### src/rtl/wu_fetch.sv
// WU instruction fetch: issues credit-limited reads to the WU memory and drains returns before done.
// Optional feature: define MGR_WU_FETCH_ADDR_WRAP_EN to let the program counter wrap past the last address.

`ifndef MGR_WU_ADDRESS_WIDTH
`define MGR_WU_ADDRESS_WIDTH 8
`endif
`ifndef MGR_WU_ADDRESS_RANGE
`define MGR_WU_ADDRESS_RANGE `MGR_WU_ADDRESS_WIDTH-1:0
`endif
`ifndef MGR_INSTRUCTION_MEMORY_DEPTH
`define MGR_INSTRUCTION_MEMORY_DEPTH 256
`endif
`ifndef MGR_MGR_ID_RANGE
`define MGR_MGR_ID_RANGE 3:0
`endif

module wu_fetch #(
    parameter int WUF_MAX_OUTSTANDING = 4
) (
    input  logic                          clk,
    input  logic                          reset_poweron,
    input  logic [`MGR_MGR_ID_RANGE]      sys__mgr__mgrId,
    input  logic                          cfg__wuf__start,
    input  logic [`MGR_WU_ADDRESS_RANGE]  cfg__wuf__addr,
    input  logic [`MGR_WU_ADDRESS_WIDTH:0] cfg__wuf__count,
    input  logic                          cfg__wuf__abort,
    output logic [`MGR_WU_ADDRESS_RANGE]  wuf__wum__addr,
    output logic                          wuf__wum__read,
    input  logic                          wum__wuf__stall,
    input  logic                          wum__wud__valid,
    output logic                          wuf__cfg__busy,
    output logic                          wuf__cfg__done,
    output logic                          wuf__cfg__error
);

    localparam int AW = `MGR_WU_ADDRESS_WIDTH;
    localparam int CW = $clog2(WUF_MAX_OUTSTANDING + 1);
    localparam logic [AW-1:0] LAST_ADDR = AW'(`MGR_INSTRUCTION_MEMORY_DEPTH - 1);

    typedef enum logic [1:0] {S_IDLE, S_FETCH, S_DRAIN, S_DONE} state_t;

    state_t          r_state;
    state_t          w_state_next;
    logic [AW-1:0]   r_pc;
    logic [AW:0]     r_remaining;
    logic [CW-1:0]   r_credits;
    logic [AW-1:0]   r_addr;
    logic            r_read;
    logic            r_error;

    logic            w_start_acc;
    logic            w_ret;
    logic [CW-1:0]   w_credits_eff;
    logic [CW-1:0]   w_credits_next;
    logic            w_issue;
    logic            w_last_issue;
    logic            w_overrun;
    logic [AW:0]     w_rem_next;
    logic [AW-1:0]   w_pc_next;

    // Manager id exists only for debug display in simulation builds.
    logic            w_unused_mgr_id;
    assign w_unused_mgr_id = ^sys__mgr__mgrId;

    assign w_start_acc = (r_state == S_IDLE) && cfg__wuf__start && !cfg__wuf__abort;

    // A return with no credits outstanding is stale (e.g. from before a reset) and is dropped.
    // Returns free their credit in the same cycle, so a slot can be reused without a bubble.
    assign w_ret          = wum__wud__valid && (r_credits != '0);
    assign w_credits_eff  = r_credits - CW'(w_ret);
    assign w_issue        = (r_state == S_FETCH) && !wum__wuf__stall &&
                            (w_credits_eff < CW'(WUF_MAX_OUTSTANDING)) && (r_remaining != '0);
    assign w_credits_next = w_credits_eff + CW'(w_issue);

    assign w_rem_next   = r_remaining - 1'b1;
    assign w_pc_next    = (r_pc == LAST_ADDR) ? '0 : r_pc + 1'b1;
    assign w_last_issue = w_issue && (w_rem_next == '0);

`ifdef MGR_WU_FETCH_ADDR_WRAP_EN
    assign w_overrun = 1'b0;
`else
    // Overrun only when words are still owed after reading the last address.
    assign w_overrun = w_issue && (r_pc == LAST_ADDR) && (w_rem_next != '0);
`endif

    // NOTE: asynchronous active-low reset; every sequential assignment is non-blocking.
    always_ff @(posedge clk or negedge reset_poweron) begin
        if (!reset_poweron) begin
            r_state <= S_IDLE;
        end else begin
            r_state <= w_state_next;
        end
    end

    always_comb begin
        w_state_next = r_state;
        unique case (r_state)
            S_IDLE: begin
                if (w_start_acc) begin
                    w_state_next = (cfg__wuf__count == '0) ? S_DONE : S_FETCH;
                end
            end
            S_FETCH: begin
                if (cfg__wuf__abort || w_last_issue || w_overrun || (r_remaining == '0)) begin
                    w_state_next = S_DRAIN;
                end
            end
            S_DRAIN: begin
                if (w_credits_next == '0) begin
                    w_state_next = S_DONE;
                end
            end
            S_DONE:  w_state_next = S_IDLE;
            default: w_state_next = S_IDLE;
        endcase
    end

    always_comb begin
        wuf__cfg__busy = (r_state != S_IDLE);
        wuf__cfg__done = (r_state == S_DONE);
    end

    always_ff @(posedge clk or negedge reset_poweron) begin
        if (!reset_poweron) begin
            r_pc        <= '0;
            r_remaining <= '0;
            r_credits   <= '0;
            r_addr      <= '0;
            r_read      <= 1'b0;
            r_error     <= 1'b0;
        end else begin
            r_credits <= w_credits_next;
            r_read    <= w_issue;
            if (w_start_acc) begin
                r_pc        <= cfg__wuf__addr;
                r_remaining <= cfg__wuf__count;
                r_error     <= 1'b0;
            end else if (w_issue) begin
                r_addr      <= r_pc;
                r_pc        <= w_pc_next;
                r_remaining <= w_overrun ? '0 : w_rem_next;
                if (w_overrun) begin
                    r_error <= 1'b1;
                end
            end
        end
    end

    assign wuf__wum__addr  = r_addr;
    assign wuf__wum__read  = r_read;
    assign wuf__cfg__error = r_error;

endmodule

### config.mk
export PLATFORM = asap7
export DESIGN_NAME = wu_fetch
export DESIGN_NICKNAME = d
export VERILOG_FILES = /design/src/rtl/wu_fetch.sv
export SDC_FILE = /design/constraint.sdc
export NUM_CORES = 1
export LEC_CHECK = 0
export BUFFER_PORTS_ARGS = -buffer_cell BUFx2_ASAP7_75t_R
export CORE_UTILIZATION = 38
export CORNER = WC
export CTS_CLUSTER_SIZE = 8
export DETAILED_ROUTE_END_ITERATION = 10
export GPL_TIMING_DRIVEN = 0
export MAX_ROUTING_LAYER = M5
export PLACE_DENSITY = 0.56
export SLEW_MARGIN = 20
export SYNTH_ARGS = -nofsm -noshare
export SYNTH_HDL_FRONTEND = slang
export SYNTH_SLANG_ARGS = --single-unit
### constraint.sdc
# times in ps, capacitances in fF
create_clock -name clk -period 1153 [get_ports clk]
set_clock_uncertainty 10 [all_clocks]
set_input_delay 115.3 -clock clk [delete_from_list [all_inputs] [get_ports clk]]
set_output_delay 115.3 -clock clk [all_outputs]
set_load 0.5 [all_outputs]
* Word-level counts from Yosys, hierarchy flattened
Index checks and enable logic that the tools add are counted.
** Cells by class
- Bitwise gates (word level) :: 1
- Muxes and demuxes :: 14
- Shifts and indexed selects :: 0
- Add/subtract/negate cells :: 4
- Reduce and logical (&&, ||, !) cells :: 28
- Div/mod/pow operators :: 0
- Equality and inequality tests :: 7
- Magnitude comparators :: 1
- Multiply operators :: 0
** Operators with widths (count)
- $logic_not 9->1 :: 3
- $mux 9 :: 3
- $mux 8 :: 3
- $reduce_bool 9->1 :: 2
- $logic_and 1x1->1 :: 9
- $sub 9x1->9 const B :: 1
- $add 8x1->8 const B :: 1
- $eq 8x8->1 const B :: 1
- $mux 2 :: 4
- $pmux 2 s4 :: 1
- $reduce_bool 2->1 :: 3
- $eq 2x2->1 const B :: 2
- $ne 2x2->1 const B :: 2
- $reduce_and 2->1 :: 2
- $add 3x1->3 :: 1
- $logic_not 3->1 :: 1
- $logic_or 1x1->1 :: 3
- $lt 3x3->1 const B :: 1
- $mux 1 :: 3
- $reduce_and 3->1 :: 1
- $reduce_bool 3->1 :: 1
- $sub 3x1->3 :: 1
- $eq 2x1->1 const B :: 1
- $logic_not 1->1 :: 2
- 3 further kinds :: 3
** Word-level totals
- Memory bits (read-only) :: 0
- Memories kept :: 0
- Word-level logic and storage cells :: 62
- Input bits :: 27
- Bits in writable memories :: 0
- Register bits :: 32
- Latch bits :: 0
- Output and inout bits :: 12

* Depth between registers and ports, before layout
Gate-level depths: netlist (run 1).
- Word-level depth :: 12
- Gate-level depth with buffers :: 8
- Depth with buffers taken out :: 6

* Least setup slack after synthesis (run 1)
No wires, ideal clock.
- Path kind :: register -> register
- Start :: register r_remaining[3]
- End :: register r_pc[2]
- Period minus slack after synthesis :: 456.3 ps
- Slack :: 696.7 ps
- Path buffers :: 1
- Required time :: 1108.2 ps
- Data arrival time :: 411.5 ps
- Cell stages (with the launch flop) :: 7
- Setup time :: 34.8 ps
- Path through :: DFFASRHQNx1 -> AND5x2 -> AND3x1 -> BUFx3 -> OR4x2 -> XOR2x2 -> AO21x1
** On the way
- Word-level cells in the longest chain between the ends :: 3
** RTL lines
- from (decl) :: line 45 : logic [AW:0] r_remaining;
- from (signal assigned) :: line 136 : r_remaining <= cfg__wuf__count;
- from (signal assigned) :: line 141 : r_remaining <= w_overrun ? '0 : w_rem_next;
- $reduce_bool 9->1 :: line 72 : (w_credits_eff < CW'(WUF_MAX_OUTSTANDING)) && (r_remaining != '0);
- $logic_and 1x1->1 :: line 72
- $reduce_bool 2->1 (no source line)
- to (signal assigned) :: line 135 : r_pc <= cfg__wuf__addr;
- to (signal assigned) :: line 140 : r_pc <= w_pc_next;
- to (decl) :: line 44 : logic [AW-1:0] r_pc;
No other way between the ends.
A chain may end at the register's enable or synchronous reset.

* Final worst setup path (run 1)
- Start :: register r_remaining[3]
- End :: register r_remaining[5]
** On the way
- Word-level cells in the longest chain between the ends :: 7
- Elaborated cells between the ends (all ways) :: 10
- Those cells by class :: add/sub (1); mux (3); reduce/logical (6)
** RTL lines
- parallel branches: the longest is 7 deep, another holds $sub 9x1->9
Parallel ways; which one is timed is not known. The select of a mux whose other input is x is not followed.

==> results of run 1 <==
metal layers:
metal | wire length [um] | global-route usage, %
M7 | 0 | -
M5 | 23 | 2.213
M6 | 0 | -
M4 | 35 | 1.875
M3 | 266 | 12.64
M2 | 241 | 15.37
worst max-delay path by stage:
stage | cells after the start | slack (ps) | from | endpoint
after floorplan | 6 | 697 | r_remaining[3] | r_pc[2]
after global placement | 6 | 668 | r_remaining[3] | r_remaining[5]
after detailed placement | 6 | 666 | r_remaining[3] | r_remaining[5]
after CTS | 6 | 655 | r_remaining[3] | r_remaining[5]
after global routing | 6 | 636 | r_remaining[3] | r_remaining[5]
final | 6 | 654 | r_remaining[3] | r_remaining[5]
placed cells by master (no fill, tap or decap), types with 4 or more instances in the layout:
cell / n
BUFx2: 44
NAND2x1: 17
AND3x1: 7
AO32x1: 6
DFFASRHQNx1: 32
XOR2x2: 5
INVx1: 29
OA21x2: 12
AND2x2: 6
AO21x1: 24
OR3x1: 12
TIEHIx1: 32
AO21x2: 4
NOR2x1: 4
cells by family after synthesis:
logic type,synth area share [%]
xor gates and xnor gates,3.937
other,0.1534
buffers and inverters,7.822
DFF,42.54
AOI/OAI and AO/OA,22.55
and+or+nand+nor,23.01
cells in the mapped netlist, types with 4 or more instances:
cell type / count / share of area (%)
OA21x2: 12 / 4.3
AO32x1: 6 / 2.5
BUFx2: 6 / 1.5
AND2x2: 6 / 1.8
AO21x1: 24 / 7.4
DFFASRHQNx1: 32 / 43
INVx1: 29 / 4.4
OR3x1: 12 / 3.7
NOR2x1: 4 / 1.2
XOR2x2: 5 / 2.8
NAND2x1: 17 / 5.2
AND3x1: 7 / 2.1
AO21x2: 4 / 1.4
power breakdown:
| part | switching [uW] | internal (uW) | leakage [uW] |
|---|---|---|---|
| logic | 33.0 | 40.2 | 0.230 |
| clock network | 9.62 | 6.97 | 0.0114 |
| registers | 10.9 | 41.8 | 0.0743 |
registers in the layout, indices dropped and copies added (netlist names):
signal	flops
r_remaining	9
r_pc	8
wuf__wum__addr	8
r_credits	3
r_state	2
wuf__cfg__error	1
wuf__wum__read	1
through the flow:
step                util [%]  power (uW)  setup WS, ps  hold slack [ps]
floorplan                  -       113.6         696.7            71.58
global placement       47.43       127.1         667.8            75.26
detailed placement     47.43       127.4         665.7            76.41
CTS                    48.45       143.9         655.2            46.79
global route           48.45       149.7         636.0            44.51
finish                 48.45       142.8         654.4            49.46
layout make-up:
cell class | instances | area, sq um
Tap cell | 62 | 1.808
Tie cell | 32 | 1.400
Clock buffer | 6 | 0.5686
Multi-Input combinational cell | 132 | 14.11
Fill cell | 433 | 37.05
Inverter | 30 | 1.327
Timing Repair Buffer | 33 | 2.406
Buffer | 10 | 0.9040
Clock inverter | 2 | 0.1604
Sequential cell | 32 | 12.13
worst register-to-register path, delay by kind of cell, from the launching register on:
family | cells | stage delay [ps]
AO/OA/AOI/OAI | 3 | 131
buffers and inverters | 1 | 45
flip-flops | 1 | 129
AND/OR/NAND/NOR | 2 | 156
==> Implementation_results.wiki, run 1 <==
{| class="wikitable"
! Metric !! Value
|-
| Hold violation count in the final report || 0
|-
| Syn Std Cell Area || 28.52 sq um
|-
| Cell variety after synth || 39
|-
| Post-route design area || 34.82 sq um
|-
| Via count || 2113
|-
| Detail-routed via count per cell || 6.233
|-
| WP data required || 1194 ps
|-
| Pin count of the biggest net entering global routing || 33
|-
| Crit-path max FO || 10
|-
| Longest individual stage delay on the worst path || 129 ps
|-
| DRC violation count after routing || 0
|-
| Synth Instances || 205
|-
| Gp weighted congestion || 0.5702
|-
| Initial detailed-routing violation count || 9
|-
| Cell class contributing the biggest share of worst-path delay || simple AND/OR/NAND/NOR gates
|-
| DIE HEIGHT || 10.66 um
|-
| Static leakage || 0.3155 uW
|-
| Worst-case reg-to-reg path depth || 6
|-
| Bufs and invs on worst path || 1
|-
| Residual antenna-violating net count after detailed routing || 0
|-
| Tightest Pin Transition || 223.1 ps
|-
| Dominant register cell in the synthesized netlist || DFFASRHQNx1
|-
| Crit path launch type || flip-flop
|-
| Layout Cells excl Fill || 339
|-
| Signed area change from the synthesized netlist to the final layout || 22.09%
|-
| Number of buffers added by the clock tree synthesis step || 5
|-
| Routed WL || 566 um
|-
| FF-to-FF setup slack || 654 ps
|-
| FMAX || 2006 MHz
|-
| Classification of the worst-slack hold path || input port to flip-flop
|-
| DP Cell Count || 331
|-
| Total global routing track utilization || 8.537%
|-
| Placeable core area || 71.86 sq um
|-
| Final slew viol count || 0
|-
| Final total negative setup slack || 0 ps
|-
| First-pass GRT wire length || 940 um
|-
| Number of global-route vias before repair || 2024
|-
| Routed WL per cell || 1.670 um
|-
| Resized cells post-CTS || 0
|-
| Port buffer count || 33
|-
| Average cell area after synthesis || 0.1391 sq um
|-
| Post-placement cell area || 34.09 sq um
|-
| RSZ-0062 raised after global routing || false
|-
| Outcome || complete, no violations
|-
| Total Nets Final || 303
|-
| Startpoint-to-endpoint class of the critical path || flip-flop to flip-flop
|-
| Area of the die || 113.7 sq um
|-
| Total setup buffers inserted after CTS || 0
|-
| Reported max-cap violation count || 0
|-
| Antenna diode count || 0
|-
| Arr. time, crit path || 540 ps
|-
| Period utilisation layout || 43.25%
|-
| Number of cells traversed by the worst hold path || 2
|-
| Clock tree from TritonCTS || done
|-
| Type of destination of the critical path || flip-flop
|-
| Number of standard-cell rows in the floorplan || 31
|-
| Yosys warns || 1
|-
| CTS root buf || BUFx2
|-
| Start point of the worst min-delay path || cfg__wuf__count[8]
|-
| Final critical delay including setup and external delays || 498.6 ps
|-
| FF-to-FF Start || r_remaining[3]
|-
| Hold Path End || r_remaining[8]
|-
| Number of buffers on the longest clock path || 2
|-
| Critical path's slowest cell || DFFASRHQNx1
|-
| Sinks on Clock Net || 32
|-
| Gr ovfl total || 0
|-
| Hold-fix buffers at CTS || 0
|-
| Terminus of the critical flop-to-flop path || r_remaining[5]
|-
| Sequential area share after synthesis || 42.54%
|-
| Fraction of layout cells with a size suffix above 1 || 34.66%
|-
| Detailed placer's ending HPWL || 419.9 um
|-
| Clock slew at the register clock pins of the worst setup and hold paths || 54 ps
|-
| Horizontal die dimension || 10.66 um
|-
| Power per cell area || 4101 nW/um^2
|-
| Remaining max-slew budget at the tightest pin || 30.28%
|-
| Number of iterations in the first detailed-routing pass || 2
|-
| Flip-flop and latch count after synthesis || 32
|-
| Starting utilization of the core area || 39.68%
|-
| Final number of setup-violating endpoints || 0
|-
| Share of synthesized registers carrying an async set or reset || 100.0%
|-
| Clock latency of the later-clocked register in the worst-skew pair || 79 ps
|-
| Cell chain of the critical path || AND5x2 > AND3x1 > BUFx3 > OA21x2 > AO21x1 > AO222x2
|-
| Number of placed I/O pins || 39
|-
| Peak supply drop || 712.2 uV
|-
| Number of H-tree levels || 2
|}
Note: power is estimated with default switching activity, not from simulation.
==> run 2: changes to the inputs <==
--- a/config.mk
+++ b/config.mk
@@ -5,6 +5,7 @@
 export SDC_FILE = /design/constraint.sdc
 export NUM_CORES = 1
 export LEC_CHECK = 0
+export ABC_AREA = 1
 export BUFFER_PORTS_ARGS = -buffer_cell BUFx2_ASAP7_75t_R
 export CORE_UTILIZATION = 38
 export CORNER = WC
==> constraint.sdc (replaced) <==
# times in ps, capacitances in fF
create_clock -name clk -period 520 [get_ports clk]
set_clock_uncertainty 10 [all_clocks]
set_input_delay 52 -clock clk [delete_from_list [all_inputs] [get_ports clk]]
set_output_delay 52 -clock clk [all_outputs]
set_load 0.5 [all_outputs]
==> run 2 against run 1 <==
Critical path depth is 2 higher. Fmax is 0.30% higher. Sequential share of layout area is 2.0 points lower. Global-route usage is 0.40 points lower. Hold slack worse by 47 ps. First-iteration DRC count grew to 4.7 times the previous value. Design area is 6.1% higher. Combinational power grew to 2.6 times the previous value. Count of clock-buffer cells in the layout is 2 higher.
==> Implementation_results.wiki, run 2 <==
{| class="wikitable"
! Metric !! Value
|-
| Clock slew at the register clock pins of the worst setup and hold paths || 49 ps
|-
| Final slew viol count || 0
|-
| Placeable core area || 75.58 sq um
|-
| Reported max-cap violation count || 0
|-
| Starting utilization of the core area || 39.06%
|-
| Top area cells in the synthesized netlist || DFFASRHQNx1 (41%), OAI21x1 (9.1%), NOR2x1 (6.2%)
|-
| Residual antenna-violating net count after detailed routing || 0
|-
| Arr. time, crit path || 534 ps
|-
| Clock tree from TritonCTS || done
|-
| Final setup slack of the worst path || 22.86 ps
|-
| FMAX || 2012 MHz
|-
| Hold violation count in the final report || 0
|-
| DRC violation count after routing || 0
|-
| Commonest cells post-synth || INVx1 (36), DFFASRHQNx1 (32), OAI21x1 (23), NOR2x1 (21)
|-
| Area of the die || 116.9 sq um
|-
| Routed WL per cell || 1.493 um
|-
| Number of global-route vias before repair || 2038
|-
| Number of iterations in the first detailed-routing pass || 2
|-
| Average cell area after synthesis || 0.1367 sq um
|-
| Final critical delay including setup and external delays || 497.1 ps
|-
| Total Nets Final || 329
|-
| First-pass GRT wire length || 908 um
|-
| Dominant register cell in the synthesized netlist || DFFASRHQNx1
|-
| Hold Slack || 2.406 ps
|-
| Final total negative setup slack || 0 ps
|-
| Cell variety after synth || 27
|-
| Share of synthesized registers carrying an async set or reset || 100.0%
|-
| Classification of the worst-slack hold path || input port to asynchronous set/reset pin
|-
| Most frequent standard cell in the layout excluding fill and tap cells || BUFx2
|-
| Number of H-tree levels || 2
|-
| Initial detailed-routing violation count || 42
|-
| Flip-flop count of the largest register after layout || 9
|-
| Syn Std Cell Area || 29.52 sq um
|-
| CTS root buf || BUFx2
|-
| Number of buffers on the longest clock path || 2
|-
| Layout Cells excl Fill || 367
|-
| Startpoint-to-endpoint class of the critical path || flip-flop to flip-flop
|-
| Signed area change from the synthesized netlist to the final layout || 25.09%
|-
| Sequential area share after synthesis || 41.09%
|-
| Clock latency of the later-clocked register in the worst-skew pair || 76 ps
|-
| Cell with the most instances after synthesis || INVx1
|-
| Port buffer count || 34
|-
| Core occupancy in the finished layout || 48.86%
|-
| Remaining max-slew budget at the tightest pin || 28.90%
|-
| WP data required || 557 ps
|-
| Power per cell area || 9205 nW/um^2
|-
| Top cell type's share of synthesized area || 41.09%
|-
| Crit-path max FO || 10
|-
| Total setup buffers inserted after CTS || 0
|-
| Horizontal die dimension || 10.81 um
|-
| Detail-routed via count per cell || 5.638
|-
| RSZ-0062 raised after global routing || false
|-
| Routed WL || 548 um
|-
| Via count || 2069
|-
| Sinks on Clock Net || 32
|-
| Synth Instances || 216
|-
| DIE HEIGHT || 10.81 um
|-
| Period utilisation layout || 95.60%
|-
| Register with the most flip-flops || r_remaining
|-
| Largest area contributor in the netlist || DFFASRHQNx1
|-
| Gr ovfl total || 0
|-
| Antenna diode count || 0
|-
| Gp weighted congestion || 0.5633
|-
| DP Cell Count || 345
|-
| Total global routing track utilization || 8.138%
|-
| Type of destination of the critical path || flip-flop
|-
| Yosys warns || 1
|-
| Number of placed I/O pins || 39
|-
| Detailed placer's ending HPWL || 422.8 um
|-
| Pin count of the biggest net entering global routing || 33
|-
| Tightest Pin Transition || 227.5 ps
|-
| Fraction of layout cells with a size suffix above 1 || 32.01%
|-
| Flip-flop and latch count after synthesis || 32
|-
| Outcome || complete, no violations
|-
| Dpl ws || 28.07 ps
|-
| Final number of setup-violating endpoints || 0
|-
| Commonest cells after routing, fill and taps aside || BUFx2 (56), INVx1 (36), DFFASRHQNx1 (32), TIEHIx1 (32), OAI21x1 (23)
|-
| Peak supply drop || 1539 uV
|-
| Number of buffers added by the clock tree synthesis step || 5
|-
| Static leakage || 0.3382 uW
|-
| Number of standard-cell rows in the floorplan || 32
|-
| Crit path launch type || flip-flop
|}
## run 2: cell count changes after synthesis, sizes merged, moves of 4 or more
cell	change
NOR2	+19
AO22	-4
AOI22	+11
OR3	-11
OA21	-6
OR4	-4
AND5	-4
XOR2	+5
AO21	-12
INV	+7
AO32	-6
OAI21	+21
BUF	-5
## run 2: layout make-up
cell class,instances,area [sq um]
Tap cell,64,1.866
Inverter,37,1.633
Tie cell,32,1.400
Clock buffer,8,0.6853
Sequential cell,32,12.13
Buffer,5,0.5686
Multi-Input combinational cell,141,15.15
Timing Repair Buffer,48,3.499
Fill cell,444,38.65
## run 2: path summary, 6_finish.rpt
kind / start / to / slack, ps / cells after the start
max: r_remaining[1] / r_credits[0] / 23 / 8
min in group clk: cfg__wuf__addr[3] / r_pc[3] / 13 / 4
min: reset_poweron / r_remaining[5] / 2 / 1
max in group asynchronous: reset_poweron / wuf__wum__addr[1] / 443 / 1
max reg2reg: r_remaining[1] / r_credits[0] / 23 / 8
min reg2reg: wuf__wum__addr[4] / wuf__wum__addr[4] / 91 / 2
## run 2: kinds of logic (layout without fill, tap and decap cells)
group,after synthesis,after routing,synth area share (%)
AND/OR/NAND/NOR,70,70,22.17
XOR/XNOR,12,12,6.519
buffers and inverters,42,98,7.457
AO/OA/AOI/OAI,59,59,22.62
flip-flops,32,32,41.09
other,1,32,0.1481
## run 2: what timing repair did
| item | CTS | global route |
|---|---|---|
| endpoints found under the hold margin | 14 | 0 |
| gates resized for setup | 0 | 0 |
| hold buffers | 14 | 0 |
| setup endpoints to repair | 0 | 0 |
## run 2: metal layers
metal	global-route usage, %	vias to the layer above	routed length, um
M7	-	-	0
M6	-	0	0
M5	2.185	0	22
M4	2.210	24	36
M3	12.40	82	262
M2	13.73	1128	226
M1	-	835	-
## run 2: critical path, stage by stage, from the launching register on
cell,delay [ps]
DFFASRHQNx1,123
NAND2x2,33
NOR2x2,38
NAND3x1,32
OAI21x1,68
BUFx3,72
NOR2x1,32
INVx1,24
AND2x2,33
## run 2: where the power goes
| group | internal [uW] | switching (uW) |
|---|---|---|
| logic | 90.4 | 99.9 |
| clock network | 15.6 | 18.9 |
| registers | 92.3 | 22.5 |
## run 2: stage by stage
| step | area, sq um | total power, uW |
|---|---|---|
| after detailed placement | 35.23 | 307.1 |
| after CTS | 36.93 | 343.0 |
| final | 36.93 | 340.0 |
| after floorplan | 30.88 | 277.1 |
| after global placement | 35.23 | 305.9 |
| after global routing | 36.93 | 355.9 |
